## src/rtl/quad_cmd_gen.sv

```systemverilog
// -----------------------------------------------------------------------------
// quad_cmd_gen
//
// Quadrature-encoder front end for the up/down preset counter.
// Synchronises and glitch-filters encoder A, B and INDEX, decodes Gray-code
// steps into single-cycle up/down commands, turns a filtered INDEX rising
// edge into a preset command, and registers hold_req as a pause level.
// At most one of enable_cnt_up / enable_cnt_dn / new_cntr_preset is high in
// any cycle, so the counter's command priority never matters.
//
// There is no valid/ready handshake on this block: every command output is a
// registered one-cycle pulse that the counter consumes unconditionally.
//
// Ports:
//   clk                    system clock, rising edge
//   rst                    synchronous reset, active high
//   enc_a, enc_b           encoder channels (asynchronous)
//   enc_index              encoder index pulse (asynchronous)
//   index_en               enables index-triggered preset
//   hold_req               request to freeze counting
//   preset_value           value loaded into the counter on an index event
//   err_clr                clears err_count
//   enable_cnt_up          one-cycle pulse: one step forward
//   enable_cnt_dn          one-cycle pulse: one step backward
//   new_cntr_preset        one-cycle pulse: load new_cntr_preset_value
//   new_cntr_preset_value  preset value captured on the last index event
//   pause_counting         hold_req delayed one cycle
//   dir                    last valid direction, 1 = up
//   err_illegal            one-cycle pulse on an illegal AB transition
//   err_count              saturating count of illegal transitions
//
// The FSM state is held in state_q (ST_INIT / ST_TRACK) for checkers to bind.
// -----------------------------------------------------------------------------
module quad_cmd_gen #(
   parameter int WIDETH   = 8,
   parameter int FILT_LEN = 3
) (
   input  logic              clk,
   input  logic              rst,
   input  logic              enc_a,
   input  logic              enc_b,
   input  logic              enc_index,
   input  logic              index_en,
   input  logic              hold_req,
   input  logic [WIDETH-1:0] preset_value,
   input  logic              err_clr,
   output logic              enable_cnt_up,
   output logic              enable_cnt_dn,
   output logic              new_cntr_preset,
   output logic [WIDETH-1:0] new_cntr_preset_value,
   output logic              pause_counting,
   output logic              dir,
   output logic              err_illegal,
   output logic [7:0]        err_count
);

   localparam int         INIT_LEN  = 2 + FILT_LEN;
   localparam logic [3:0] FILT_LAST = 4'(FILT_LEN - 1);
   localparam logic [4:0] INIT_LAST = 5'(INIT_LEN - 1);

   typedef enum logic {
      ST_INIT  = 1'b0,
      ST_TRACK = 1'b1
   } state_t;

   // Channel order in all 3-bit vectors: {index, a, b}
   logic [2:0] raw_in;
   logic [2:0] sync1_q;
   logic [2:0] sync2_q;
   logic [2:0] filt_q;
   logic [2:0] filt_nxt;
   logic [3:0] filt_cnt_q   [3];
   logic [3:0] filt_cnt_nxt [3];

   state_t     state_q;
   state_t     state_nxt;
   logic [4:0] init_cnt_q;

   logic       in_track;
   logic [1:0] ab_load;
   logic       idx_load;

   logic [1:0] ab_q;
   logic       idx_q;
   logic       step_fwd;
   logic       step_rev;
   logic       step_ill;
   logic       preset_evt;
   logic       up_evt;
   logic       dn_evt;
   logic       err_evt;

   assign raw_in = {enc_index, enc_a, enc_b};

   // ---------------------------------------------------------------------------
   // Two-flop synchronisers
   // ---------------------------------------------------------------------------
   always_ff @(posedge clk) begin
      if (rst) begin
         sync1_q <= '0;
         sync2_q <= '0;
      end else begin
         sync1_q <= raw_in;
         sync2_q <= sync1_q;
      end
   end

   // ---------------------------------------------------------------------------
   // Glitch filters: the filtered level follows the synced level only after it
   // has differed for FILT_LEN consecutive cycles; any agreement restarts it.
   // ---------------------------------------------------------------------------
   always_comb begin
      for (int i = 0; i < 3; i++) begin
         filt_nxt[i]     = filt_q[i];
         filt_cnt_nxt[i] = '0;
         if (sync2_q[i] != filt_q[i]) begin
            if (filt_cnt_q[i] == FILT_LAST) begin
               filt_nxt[i] = sync2_q[i];
            end else begin
               filt_cnt_nxt[i] = filt_cnt_q[i] + 4'd1;
            end
         end
      end
   end

   always_ff @(posedge clk) begin
      if (rst) begin
         filt_q <= '0;
         for (int i = 0; i < 3; i++) begin
            filt_cnt_q[i] <= '0;
         end
      end else begin
         filt_q <= filt_nxt;
         for (int i = 0; i < 3; i++) begin
            filt_cnt_q[i] <= filt_cnt_nxt[i];
         end
      end
   end

   // ---------------------------------------------------------------------------
   // FSM: state register
   // ---------------------------------------------------------------------------
   always_ff @(posedge clk) begin
      if (rst) begin
         state_q    <= ST_INIT;
         init_cnt_q <= '0;
      end else begin
         state_q <= state_nxt;
         if (state_q == ST_INIT) begin
            init_cnt_q <= init_cnt_q + 5'd1;
         end
      end
   end

   // FSM: next state. INIT covers the synchroniser + filter fill time.
   always_comb begin
      state_nxt = state_q;
      if (state_q == ST_INIT && init_cnt_q == INIT_LAST) begin
         state_nxt = ST_TRACK;
      end
   end

   // FSM: outputs. During INIT the stored AB/INDEX state takes the value the
   // filters are about to hold, so the level settled by the last INIT edge is
   // already the reference when TRACK starts and raises no spurious step.
   always_comb begin
      in_track = (state_q == ST_TRACK);
      ab_load  = in_track ? filt_q[1:0] : filt_nxt[1:0];
      idx_load = in_track ? filt_q[2]   : filt_nxt[2];
   end

   // ---------------------------------------------------------------------------
   // Step / index decode. Forward order is 00 -> 10 -> 11 -> 01 -> 00 ({a,b}).
   // ---------------------------------------------------------------------------
   always_comb begin
      step_fwd = 1'b0;
      step_rev = 1'b0;
      step_ill = 1'b0;
      case ({ab_q, filt_q[1:0]})
         4'b00_10, 4'b10_11, 4'b11_01, 4'b01_00: step_fwd = 1'b1;
         4'b00_01, 4'b01_11, 4'b11_10, 4'b10_00: step_rev = 1'b1;
         4'b00_11, 4'b11_00, 4'b01_10, 4'b10_01: step_ill = 1'b1;
         default: ;
      endcase
      // Preset wins over a coincident step; pause only gates up/down.
      preset_evt = in_track & index_en & filt_q[2] & ~idx_q;
      up_evt     = in_track & step_fwd & ~preset_evt & ~pause_counting;
      dn_evt     = in_track & step_rev & ~preset_evt & ~pause_counting;
      err_evt    = in_track & step_ill;
   end

   // ---------------------------------------------------------------------------
   // Registered state and command outputs
   // ---------------------------------------------------------------------------
   always_ff @(posedge clk) begin
      if (rst) begin
         ab_q                  <= '0;
         idx_q                 <= 1'b0;
         enable_cnt_up         <= 1'b0;
         enable_cnt_dn         <= 1'b0;
         new_cntr_preset       <= 1'b0;
         new_cntr_preset_value <= '0;
         pause_counting        <= 1'b0;
         dir                   <= 1'b1;
         err_illegal           <= 1'b0;
         err_count             <= '0;
      end else begin
         ab_q            <= ab_load;
         idx_q           <= idx_load;
         enable_cnt_up   <= up_evt;
         enable_cnt_dn   <= dn_evt;
         new_cntr_preset <= preset_evt;
         err_illegal     <= err_evt;
         pause_counting  <= hold_req;

         if (preset_evt) begin
            new_cntr_preset_value <= preset_value;
         end

         // Direction tracks every legal step, even when its pulse is dropped.
         if (in_track && step_fwd) begin
            dir <= 1'b1;
         end else if (in_track && step_rev) begin
            dir <= 1'b0;
         end

         if (err_clr) begin
            err_count <= '0;
         end else if (err_evt && err_count != 8'hFF) begin
            err_count <= err_count + 8'd1;
         end
      end
   end

endmodule

```

## config.mk

```make
export PLATFORM = asap7
export DESIGN_NAME = quad_cmd_gen
export DESIGN_NICKNAME = d
export VERILOG_FILES = /design/src/rtl/quad_cmd_gen.sv
export SDC_FILE = /design/constraint.sdc
export NUM_CORES = 1
export LEC_CHECK = 0
export BUFFER_PORTS_ARGS = -buffer_cell BUFx2_ASAP7_75t_R
export CAP_MARGIN = 5
export CELL_PAD_IN_SITES_DETAIL_PLACEMENT = 2
export CELL_PAD_IN_SITES_GLOBAL_PLACEMENT = 2
export CORE_ASPECT_RATIO = 0.5
export CORE_MARGIN = 1
export CORE_UTILIZATION = 37
export CORNER = TC
export DETAILED_ROUTE_END_ITERATION = 8
export PLACE_DENSITY = 0.9
export SYNTH_ARGS = -nofsm -noshare
export SYNTH_HDL_FRONTEND = slang
export SYNTH_SLANG_ARGS = --single-unit
```

## constraint.sdc

```tcl
# times in ps, capacitances in fF
create_clock -name clk -period 359 [get_ports clk]
set_clock_uncertainty 20 [all_clocks]
set_input_delay 0 -clock clk [delete_from_list [all_inputs] [get_ports clk]]
set_output_delay 0 -clock clk [all_outputs]
set_load 5 [all_outputs]
```

# --- Word level (Yosys, flattened, before mapping) ---
# Memories as Yosys holds them, arrays and structs flattened.
# Cells that the tools add are included.
# Widths: inputs -> output; s select.
word_totals:
  reg_bits: 40
  latchBits: 0
  ramBits: 12
  mem_bits_ro: 0
  in_bits: 16
  output_inout_bits: 22
  memories: 1
op_classes:
  add_sub_neg: 5
  multipliers: 0
  div_mod_pow: 0
  order_cmp: 0
  n_eq_ne: 20
  shifts: 0
  mux: 23
  bitwise: 17
  reduce_logical: 9
mem_list:
  columns: ["name", "depth", "word_bits", "rd", "rd_clocked_by_memory_dff", "write_ports", "line_no", "source"]
  rows:
  - ["filt_cnt_q", 3, 4, 3, 0, 3, "72", "logic [3:0] filt_cnt_q [3];"]
op_table:
  columns: ["operator", "n"]
  rows:
  - ["$mux 4", 9]
  - ["$eq 4x4->1 const B", 6]
  - ["$eq 4x2->1 const B", 5]
  - ["$mux 1", 13]
  - ["$add 4x1->4 const B", 3]
  - ["$eq 4x3->1 const B", 3]
  - ["$reduce_or 4->1", 3]
  - ["$and 1x1->1", 10]
  - ["$add 8x1->8 const B", 1]
  - ["$ne 8x8->1 const B", 1]
  - ["$add 5x1->5 const B", 1]
  - ["$eq 5x3->1 const B", 1]
  - ["$eq 4x1->1 const B", 1]
  - ["$logic_and 1x1->1", 4]
  - ["$not 1->1", 4]
  - ["$reduce_or 2->1", 2]
  - ["$ne 1x1->1", 3]
  - ["$or 1x1->1", 3]
  - ["$mux 2", 1]

# --- Logic depth before layout (Yosys ltp) ---
# Gate-level depths: netlist of the first run.
depth:
  ltp_word: 6
  mapped_depth: 5
  depth_no_buf: 4

# --- Worst setup path after synthesis of the first run ---
# Ideal clock, no wire load.
synth_path:
  kind: "register -> register"
  start: "reg err_count[3]"
  end: "reg err_count[6]"
  arrival_ps: 235.4
  required_ps: 333.7
  setup_slack_ps: 98.4
  stages_incl_launch_ff: 5
  path_buffers: 0
  synth_period_minus_slack_ps: 260.6
  path_cell_list: "DFFHQNx1 OR5x1 OR4x2 OR4x1 AND3x2"
synth_between:
  elab_chain_cells: 2
synth_rtl:
  columns: ["item", "line_no", "source"]
  rows:
  - ["from (decl)", "54", "output logic [7:0] err_count"]
  - ["from (signal assigned)", "230", "err_count <= err_count + 8'd1;"]
  - ["parallel branches: the longest is 2 deep, another holds $add 8x1->8", null, null]
# Parallel ways; which one is timed is not known.
# A chain may end at the register's enable or synchronous reset.

# --- Worst setup path in the final report of the first run ---
layout_path:
  start: "reg state_q (netlist: in_track)"
  end: "reg new_cntr_preset_value[0]"
layout_between:
  elab_chain_cells: 3
layout_rtl:
  columns: ["item", "line_no", "source"]
  rows:
  - ["from (decl)", "75", "state_t state_q;"]
  - ["from (signal assigned)", "148", "state_q <= state_nxt;"]
  - ["$and 1x1->1 (3 in a row)", "186", "preset_evt = in_track & index_en & filt_q[2] & ~idx_q;"]
  - ["to (signal assigned)", "217", "new_cntr_preset_value <= preset_value;"]
  - ["to (decl)", "50", "output logic [WIDETH-1:0] new_cntr_preset_value,"]
# Every way passes these cells.

==> impl_metrics.toml, run 1 <==
[synth]
ys.warnings.count = 2
syn_area_per_cell_sq_um = 0.136
synth_cell_types = 25
yosys.area.top_type_share = 0.477
seq_area_frac_synth = 0.477
synth_nets = 250
synth_common_cells = "52 x DFFHQNx1, 39 x INVx1, 19 x AND2x2"
ys.flop_type = "DFFHQNx1"
yosys.area.top_type = "DFFHQNx1"
synthTopCellsByArea = "DFFHQNx1 48%, INVx1 5.4%, AND2x2 5.2%"
async_reset_ff_frac = 0
ys_seq_elements = 52
synth_most_common_cell = "DFFHQNx1"
synth_area_sq_um = 31.8
netlist_instances = 234

[detailed_routing]
m2_length_um = 328
vias_per_cell = 6.60
wl_um = 848
drt-initial-drc-count = 35
drc = 0
highest_layer = "M6"
wl_per_cell_um = 2.28
ant_nets = 0
drt_first_pass_iters = 6
wl_m4_um = 44
via_count = 2455
route.m3.wl_um = 444

[timing]
rsz0062_at_grt = "false"
hold_ws_ps = 0.712
relSlewSlack = 0.501
fmax_ghz = 3.44
period_share = 0.810
setup_viol = 0
setup_ws_ps = 68.1
tns_ps = 0
finalMaxSlewViolations = 0
hold_violations = 0
tightestPinTransition_ps = 160
post-route-min-period_ps = 291

[grt]
grt_usage = 0.0766
grt_pass1_vias = 2524
grt_max_degree = 20
grt_overflow = 0
grt_pass1_wl_um = 1250

[worst_setup_path]
cp-start-kind = "flip-flop"
cp_data_arrival_time_ps = 321
r2r-start = "in_track$_SDFFE_PP0P_"
required_ps = 389
worstSetupEndpointType = "flip-flop"
ff2ff_path_depth = 4
critPathMaxFanout = 19
crit_type = "flip-flop to flip-flop"
r2r_slack_ps = 68
reg2reg_to = "new_cntr_preset_value[0]$_SDFFE_PP0P_"

[clocking]
cts.clk_slew.worst_paths_ps = 30
cts_resized = 0
cts_root_buf = "BUFx4"
cts.path.max_buffers = 2
clock-sinks = 52
insertion_delay_ps = 60
htree_levels = 2
cts_buffers = 5
postCtsSetupRepairBufs = 0
cts_hold_buf = 48
tritoncts = "done"

[worst_hold_path]
hold_depth = 5
hold_path.class = "input port to flip-flop"
whs_endpoint = "new_cntr_preset_value[3]$_SDFFE_PP0P_"
min_from = "preset_value[3]"

[cells_and_area]
diodes = 0
stdcell_area_sq_um = 40.2
fin_nets = 342
drive_gt1_frac = 0.466
syn2layout_area_growth_pct = 26.3
utilization = 0.495

[floorplan]
die_width_um = 15.1
dieArea_sq_um = 129
die_h_um = 8.56
ios = 38
coreArea_sq_um = 81.2
fp-row-count = 23
start_util = 0.392

[run]
timing.max_cap.violations = 0

[place]
hpwlAfterDp_um = 460
placed_cell_area_sq_um = 35.5
place_congestion = 0.558
io_buffers = 37
pre_cts_ws_ps = 86.1

[outcome]
status = "complete, no violations"

[power]
p_leak_nw = 38.4
max-vdd-ir-drop_mv = 3.37
power.density_nw_per_um2 = 7460
## how the worst max path moves through the flow
stage,from,endpoint,slack [ps],depth (start not counted)
after floorplan,err_count[3]$_SDFFE_PP0P_,err_count[6]$_SDFFE_PP0P_,98,4
after global placement,err_count[3]$_SDFFE_PP0P_,err_count[6]$_SDFFE_PP0P_,93,4
after detailed placement,err_count[3]$_SDFFE_PP0P_,err_count[6]$_SDFFE_PP0P_,86,4
after CTS,in_track$_SDFFE_PP0P_,new_cntr_preset_value[5]$_SDFFE_PP0P_,73,4
after global routing,in_track$_SDFFE_PP0P_,new_cntr_preset_value[0]$_SDFFE_PP0P_,57,4
final,in_track$_SDFFE_PP0P_,new_cntr_preset_value[0]$_SDFFE_PP0P_,68,4
## cell type report
| type | instances | area (sq um) |
|---|---|---|
| multi-input cells | 136 | 14.4 |
| repair buffers | 92 | 6.74 |
| fillers | 527 | 41.0 |
| inverters | 39 | 1.71 |
| flip-flops and latches | 52 | 15.2 |
| well taps | 46 | 1.34 |
| clock buffers | 7 | 0.787 |
## routing by layer
layer | GRT usage | up-vias
M2 | 0.150 | 1343
M3 | 0.171 | 121
M7 | 0 | -
M5 | 0.0259 | 4
M1 | - | 952
M4 | 0.0214 | 35
M6 | 0 | 0
## power breakdown
part           switching, W  total [W]  leakage (nW)  internal, W
clock             0.0000551  0.0000950         0.972    0.0000399
sequential       0.00000329   0.000177          11.4     0.000174
combinational     0.0000119  0.0000273          26.0    0.0000154
## kinds of logic after synthesis
logic type	count (synthesis)	synth area share
xor+xnor	15	0.0757
compound gates	32	0.115
buf+inv	46	0.0697
flops	52	0.477
simple gates	89	0.263
## placed cells by master (no fill, tap or decap), drive strengths merged, types with 8 or more instances in the layout
master and n:
OA211 9, AO21 10, BUF 99, XOR2 8
NAND2 12, DFFHQN 52, AND2 19, AND3 14
INV 39, OR3 11, NOR2 11
## flip-flops by register name, summed over array words and instances, names as in the netlist, 2 cells and up
signal	flops
ab_q	2
err_count	8
filt_cnt_q	12
filt_q	3
init_cnt_q	5
new_cntr_preset_value	8
sync1_q	3
sync2_q	3
## through the flow
| step | total power (W) | std cells |
|---|---|---|
| 2_1_floorplan | 0.000198 | 234 |
| 4_1_cts | 0.000296 | 367 |
| 6_report | 0.000300 | 372 |
| 3_5_place_dp | 0.000203 | 312 |
| 5_1_grt | 0.000305 | 372 |
| 3_3_place_gp | 0.000202 | 312 |
## critical path: stages (launching register included)
cell	delay, ps
DFFHQNx1	77
OR4x1	100
NAND2x1	31
OA211x2	32
BUFx2	19
Power figures use the tool's default switching activity.
==> inputs of run 2 (changes only) <==
- ABC_AREA: not set -> 1
- CORE_UTILIZATION: 37 -> 34
- PLACE_DENSITY: 0.9 -> 0.86
- clock period: 359 -> 230 ps (I/O delays scaled with it)
==> run 2 against run 1 <==
Against the previous run: the flow now finishes with violations (setup timing); synthesized cell count is 9.8% higher; sequential cell count stayed put; sequential share of layout area is 5.3 points lower; wire length is 1.7% lower; combinational power is 93% higher; die area is 17% higher; final cell count is 17% higher.
==> impl_metrics.toml, run 2 <==
[worst_setup_path]
path_cells = "INVx2 > NAND2x2 > NAND2x2 > NOR2x2 > BUFx3 > NAND2x2 > OAI21x1 > NOR2x2"
slowest_delay_ps = 72
critPathMaxFanout = 5
cp_data_arrival_time_ps = 259
path_buf_inv = 2
cpMostUsedCell = "NAND2x2"
worstSetupEndpointType = "flip-flop"
r2r_slack_ps = -2
path_delay_family = "flip-flops"
required_ps = 258
cpMaxStageDelayCell = "DFFHQNx1"
crit_type = "flip-flop to flip-flop"
cp-start-kind = "flip-flop"

[cells_and_area]
final_common_cell = "BUFx2"
top_register = "filt_cnt_q"
largest_reg_flops = 12
diodes = 0
nFillCells = 648
syn2layout_area_growth_pct = 32.6
fin_nets = 399
most-common-layout-cells = "98 x BUFx2, 52 x DFFHQNx1, 38 x INVx1, 33 x NOR2x1, 24 x BUFx3"
drive_gt1_frac = 0.464
reg_top3 = "filt_cnt_q (12), err_count (8), new_cntr_preset_value (8)"

[grt]
grt_usage = 0.0684
grt_overflow = 0
grt_pass1_vias = 2643
grt_max_degree = 17
grt_pass1_wl_um = 1310

[detailed_routing]
route.m3.wl_um = 462
vias_per_cell = 5.72
via_count = 2493
drc = 0
wl_um = 834
wl_per_cell_um = 1.91
ant_nets = 0
drt_first_pass_iters = 2
drt-initial-drc-count = 21
wl_m4_um = 47
m2_length_um = 303

[floorplan]
start_util = 0.350
die_width_um = 16.4
fp-row-count = 26
dieArea_sq_um = 151
coreArea_sq_um = 100
ios = 38
die_h_um = 9.19

[synth]
synth_most_common_cell = "DFFHQNx1"
syn_area_per_cell_sq_um = 0.137
ys_seq_elements = 52
synth_area_sq_um = 35.2
ys.flop_type = "DFFHQNx1"
synthTopCellsByArea = "DFFHQNx1 43%, NOR2x1 8.2%, AOI21x1 7.3%"
seq_area_frac_synth = 0.431
synth_common_cells = "52 x DFFHQNx1, 38 x INVx1, 33 x NOR2x1"
netlist_instances = 257
synth_nets = 273
ys.warnings.count = 2
synth_cell_types = 25
yosys.area.top_type_share = 0.431
yosys.area.top_type = "DFFHQNx1"
async_reset_ff_frac = 0

[outcome]
status = "complete, but fails checks"
violations = "setup timing"

[timing]
hold_ws_ps = 3.61
hold_violations = 0
setup_ws_ps = -1.74
setup_viol = 4
period_share = 1.01
fmax_ghz = 4.32
finalMaxSlewViolations = 0
relSlewSlack = 0.777
tightestPinTransition_ps = 71.5
post-route-min-period_ps = 232
rsz0062_at_grt = "true"

[power]
power_frac_seq = 0.567
p_comb_frac = 0.109
switching_share = 0.246
p_total_w = 0.000483
max-vdd-ir-drop_mv = 3.03
clkPwrFrac = 0.324
internal_power_w = 0.000365
switching_power_w = 0.000119
p_leak_nw = 45.4
power.density_nw_per_um2 = 10400

[clocking]
clock-sinks = 52
htree_levels = 2
cts_buffers = 5
cts_root_buf = "BUFx4"
tritoncts = "done"
cts.clk_slew.worst_paths_ps = 31
insertion_delay_ps = 59
cts.path.max_buffers = 2

[run]
timing.max_cap.violations = 0

[place]
hpwlAfterDp_um = 498
place_congestion = 0.548
io_buffers = 37

[worst_hold_path]
hold_path.class = "input port to flip-flop"
==> run 2: changes by cell type after synthesis, sizes merged, moves of 6 or more <==
cell   before  now
OA211       9    0
AO21       10    2
AND2       19   13
NAND2      12   27
AOI21       0   22
NOR2       11   37
OAI21       5   19
AND3       14    6
OR4         7    0
==> run 2: final timing paths <==
check | from | end | cells after the start
worst max-delay path | filt_q[0]$_SDFF_PP0_ | err_count[6]$_SDFFE_PP0P_ | 8
worst min-delay path | enc_index | sync1_q[2]$_SDFF_PP0_ | 6
worst max register to register | filt_q[0]$_SDFF_PP0_ | err_count[6]$_SDFFE_PP0P_ | 8
worst min register to register | sync1_q[0]$_SDFF_PP0_ | sync2_q[0]$_SDFF_PP0_ | 1
==> run 2: cell type report <==
type	instances	area [sq um]	share of cell area
Tap cell	52	1.52	0.0325
Inverter	42	1.98	0.0425
Clock inverter	1	0.321	0.00687
Clock buffer	7	0.787	0.0169
Timing Repair Buffer	124	9.61	0.206
Sequential cell	52	15.2	0.325
Multi-Input combinational cell	157	17.2	0.369
Timing Repair inverter	1	0.0875	0.00187
==> run 2: power by group through the flow <==
stage | logic [W] | registers (W) | clock network (W)
after global placement | 0.0000317 | 0.000286 | 0
after global routing | 0.0000552 | 0.000274 | 0.000166
after floorplan | 0.0000229 | 0.000286 | 0
after detailed placement | 0.0000325 | 0.000286 | 0
final | 0.0000528 | 0.000274 | 0.000156
after CTS | 0.0000492 | 0.000274 | 0.000157
==> run 2: logic make-up (layout without fill, tap and decap cells) <==
kind of cell | after synthesis | count (layout) | share of synthesized area
simple gates | 98 | 98 | 0.273
flops | 52 | 52 | 0.431
buf+inv | 48 | 175 | 0.0837
compound gates | 44 | 44 | 0.144
xor+xnor | 15 | 15 | 0.0684
==> run 2: timing repair <==
action	CTS	global route
cloned	0	1
pin swaps	7	5
endpoints found under the hold margin	40	0
resized for setup	2	4
hold buffers	60	0
setup buffers	2	5
setup endpoints to repair	11	24
==> run 2: routing by layer <==
metal  up-vias  track usage  share of wire
M7           -            0              0
M6           0            0              0
M5           0       0.0173          0.025
M4          25       0.0258          0.056
M3          80        0.155           0.55
M2        1346        0.131           0.36
M1        1042            -              -
==> run 2: worst register-to-register path: cells and delay by family (launching register included) <==
family	cells	stage delay, ps
AND/OR/NAND/NOR	5	67
AO/OA/AOI/OAI	1	14
flip-flops	1	72
buffers and inverters	2	47
==> run 2: stage by stage <==
step                      worst slack, ps  instances  area (sq um)   util  TNS [ps]
final                               -1.74        436          46.7  0.465     -3.30
after global routing                -9.63        436          46.7  0.465     -75.7
after CTS                           -3.38        430          46.0  0.458     -10.5
after detailed placement            -5.06        360          40.3  0.401     -27.8
after global placement              0.416        360          40.3  0.401         0
after floorplan                     -1.48        257          35.2      -     -1.48
==> inputs of run 3 (changes only) <==
--- a/config.mk
+++ b/config.mk
@@ -10,10 +10,9 @@
 export CAP_MARGIN = 5
-export CELL_PAD_IN_SITES_DETAIL_PLACEMENT = 2
-export CELL_PAD_IN_SITES_GLOBAL_PLACEMENT = 2
 export CORE_ASPECT_RATIO = 0.5
 export CORE_MARGIN = 1
-export CORE_UTILIZATION = 34
+export CORE_UTILIZATION = 52
 export CORNER = TC
 export DETAILED_ROUTE_END_ITERATION = 8
-export PLACE_DENSITY = 0.86
+export GPL_ROUTABILITY_DRIVEN = 0
+export PLACE_DENSITY = 0.88
 export SYNTH_ARGS = -nofsm -noshare
--- a/constraint.sdc
+++ b/constraint.sdc
@@ -5,2 +5,2 @@
 set_output_delay 0 -clock clk [all_outputs]
-set_load 5 [all_outputs]
+set_load 1 [all_outputs]
==> run 3 against run 2 <==
Against the previous run: the flow still finishes with violations (setup timing); wire length fell by 22%; critical endpoint unchanged; clock-buffer cell count fell by 1; die area fell by 29%; highest routed layer unchanged; sequential share of layout area rose by 0.43 points; utilization rose by 24 points; register-to-register slack barely moved; critical path depth did not move.
==> impl_metrics.toml, run 3 (same netlist as run 2, synthesis figures left out) <==
[grt]
grt_pass1_wl_um = 1090
grt_overflow = 0
grt_pass1_vias = 2560
grt_usage = 0.0800
grt_max_degree = 21

[worst_setup_path]
ff2ff_path_depth = 8
reg2reg_to = "err_count[6]$_SDFFE_PP0P_"
slowest_delay_ps = 65
worstSetupEndpointType = "flip-flop"
r2r-start = "in_track$_SDFFE_PP0P_"
crit_start = "in_track$_SDFFE_PP0P_"
path_cells = "BUFx3 > AOI21x1 > NAND2x2 > NOR2x2 > BUFx3 > NAND2x2 > OAI21x1 > NOR2x2"
crit_type = "flip-flop to flip-flop"
r2r_slack_ps = -0.7
cp-start-kind = "flip-flop"
cpMaxStageDelayCell = "DFFHQNx1"
cp-endpoint = "err_count[6]$_SDFFE_PP0P_"
cp_data_arrival_time_ps = 259
required_ps = 258
critPathMaxFanout = 5

[floorplan]
die_width_um = 13.6
dieArea_sq_um = 107
ios = 38
die_h_um = 7.82
start_util = 0.537
coreArea_sq_um = 65.5
fp-row-count = 21

[power]
switching_power_w = 0.000125
clkPwrFrac = 0.368
p_leak_nw = 44.6
switching_share = 0.244
power.density_nw_per_um2 = 11100
power_frac_seq = 0.535
internal_power_w = 0.000387
p_comb_frac = 0.097
max-vdd-ir-drop_mv = 5.54
p_total_w = 0.000512

[clocking]
insertion_delay_ps = 61
clock-sinks = 52
cts.clk_slew.worst_paths_ps = 33
htree_levels = 2
tritoncts = "done"
cts_buffers = 5
cts_root_buf = "BUFx4"
cts.path.max_buffers = 2

[detailed_routing]
via_count = 2446
ant_nets = 0
wl_um = 650
drt_first_pass_iters = 2
wl_per_cell_um = 1.55
drt-initial-drc-count = 38
vias_per_cell = 5.82
drc = 0

[place]
dp_cells = 349
hpwlAfterDp_um = 442
io_buffers = 37
placed_cell_area_sq_um = 39.8
pre_cts_ws_ps = -2.63

[timing]
fmax_ghz = 4.34
rsz0062_at_grt = "true"
setup_viol = 1
period_share = 1.00
post-route-min-period_ps = 231
hold_violations = 0
hold_ws_ps = 0.902
setup_ws_ps = -0.663
tightestPinTransition_ps = 77.9
finalMaxSlewViolations = 0
relSlewSlack = 0.756

[cells_and_area]
reg_top3 = "filt_cnt_q (12), err_count (8), new_cntr_preset_value (8)"
diodes = 0
most-common-layout-cells = "97 x BUFx2, 52 x DFFHQNx1, 38 x INVx1, 33 x NOR2x1, 22 x AOI21x1"
syn2layout_area_growth_pct = 30.9
top_register = "filt_cnt_q"
fin_nets = 393
stdcell_count = 420
final_common_cell = "BUFx2"
drive_gt1_frac = 0.455
largest_reg_flops = 12
stdcell_area_sq_um = 46.1

[run]
timing.max_cap.violations = 0

[worst_hold_path]
hold_path.class = "input port to flip-flop"

[outcome]
violations = "setup timing"
status = "complete, but fails checks"
-- run 3: power by group through the flow --
stage / registers [W] / clock network (W) / logic [W]
CTS: 0.000274 / 0.000187 / 0.0000477
finish: 0.000274 / 0.000188 / 0.0000497
detailed placement: 0.000286 / 0 / 0.0000312
floorplan: 0.000286 / 0 / 0.0000224
global route: 0.000274 / 0.000195 / 0.0000518
global placement: 0.000286 / 0 / 0.0000304
-- run 3: per-layer routing --
layer  track usage  part of all wire  vias up  wire, um
M1               -                 -     1030         -
M2           0.156              0.35     1291       228
M3           0.191              0.56       98       362
M4          0.0220             0.058       27        38
M5          0.0167             0.032        0        21
M6               0                 0        0         0
M7               0                 0        -         0
-- run 3: worst min path at each step --
stage | start | to | slack, ps | cells after the start
after floorplan | preset_value[0] | new_cntr_preset_value[0]$_SDFFE_PP0P_ | -13 | 2
after CTS | enc_index | sync1_q[2]$_SDFF_PP0_ | 2 | 6
after global routing | enc_index | sync1_q[2]$_SDFF_PP0_ | 0.8 | 6
after detailed placement | rst | sync2_q[1]$_SDFF_PP0_ | 3 | 2
final | enc_index | sync1_q[2]$_SDFF_PP0_ | 0.9 | 6
after global placement | rst | sync2_q[1]$_SDFF_PP0_ | 3 | 2
-- run 3: repair_timing --
item,in CTS,in global routing
setup buffers,1,2
endpoints found under the hold margin,52,0
setup endpoints to repair,8,24
pin swaps,1,7
hold buffers,60,0
gates resized for setup,0,7
-- run 3: layout make-up --
cell class                 instances  area (sq um)
inverter                          42          1.98
timing repair buffer             119          9.08
clock buffer                       6         0.948
sequential                        52          15.2
tap                               42          1.22
clock inverter                     2         0.452
multi-input combinational        157          17.2
fill                             276          19.4
-- run 3: stage by stage --
| stage | util | TNS [ps] |
|---|---|---|
| final | 0.703 | -0.663 |
| after global routing | 0.703 | -50.0 |
| after CTS | 0.697 | 0 |
| after detailed placement | 0.608 | -13.3 |
| after global placement | 0.608 | 0 |
| after floorplan | - | -0.725 |
-- run 3: worst max-delay path, delay by kind of cell (launching register included) --
family	cells	cell delay [ps]
flip-flops	1	65
AND/OR/NAND/NOR	4	57
buffers and inverters	2	48
AO/OA/AOI/OAI	2	25
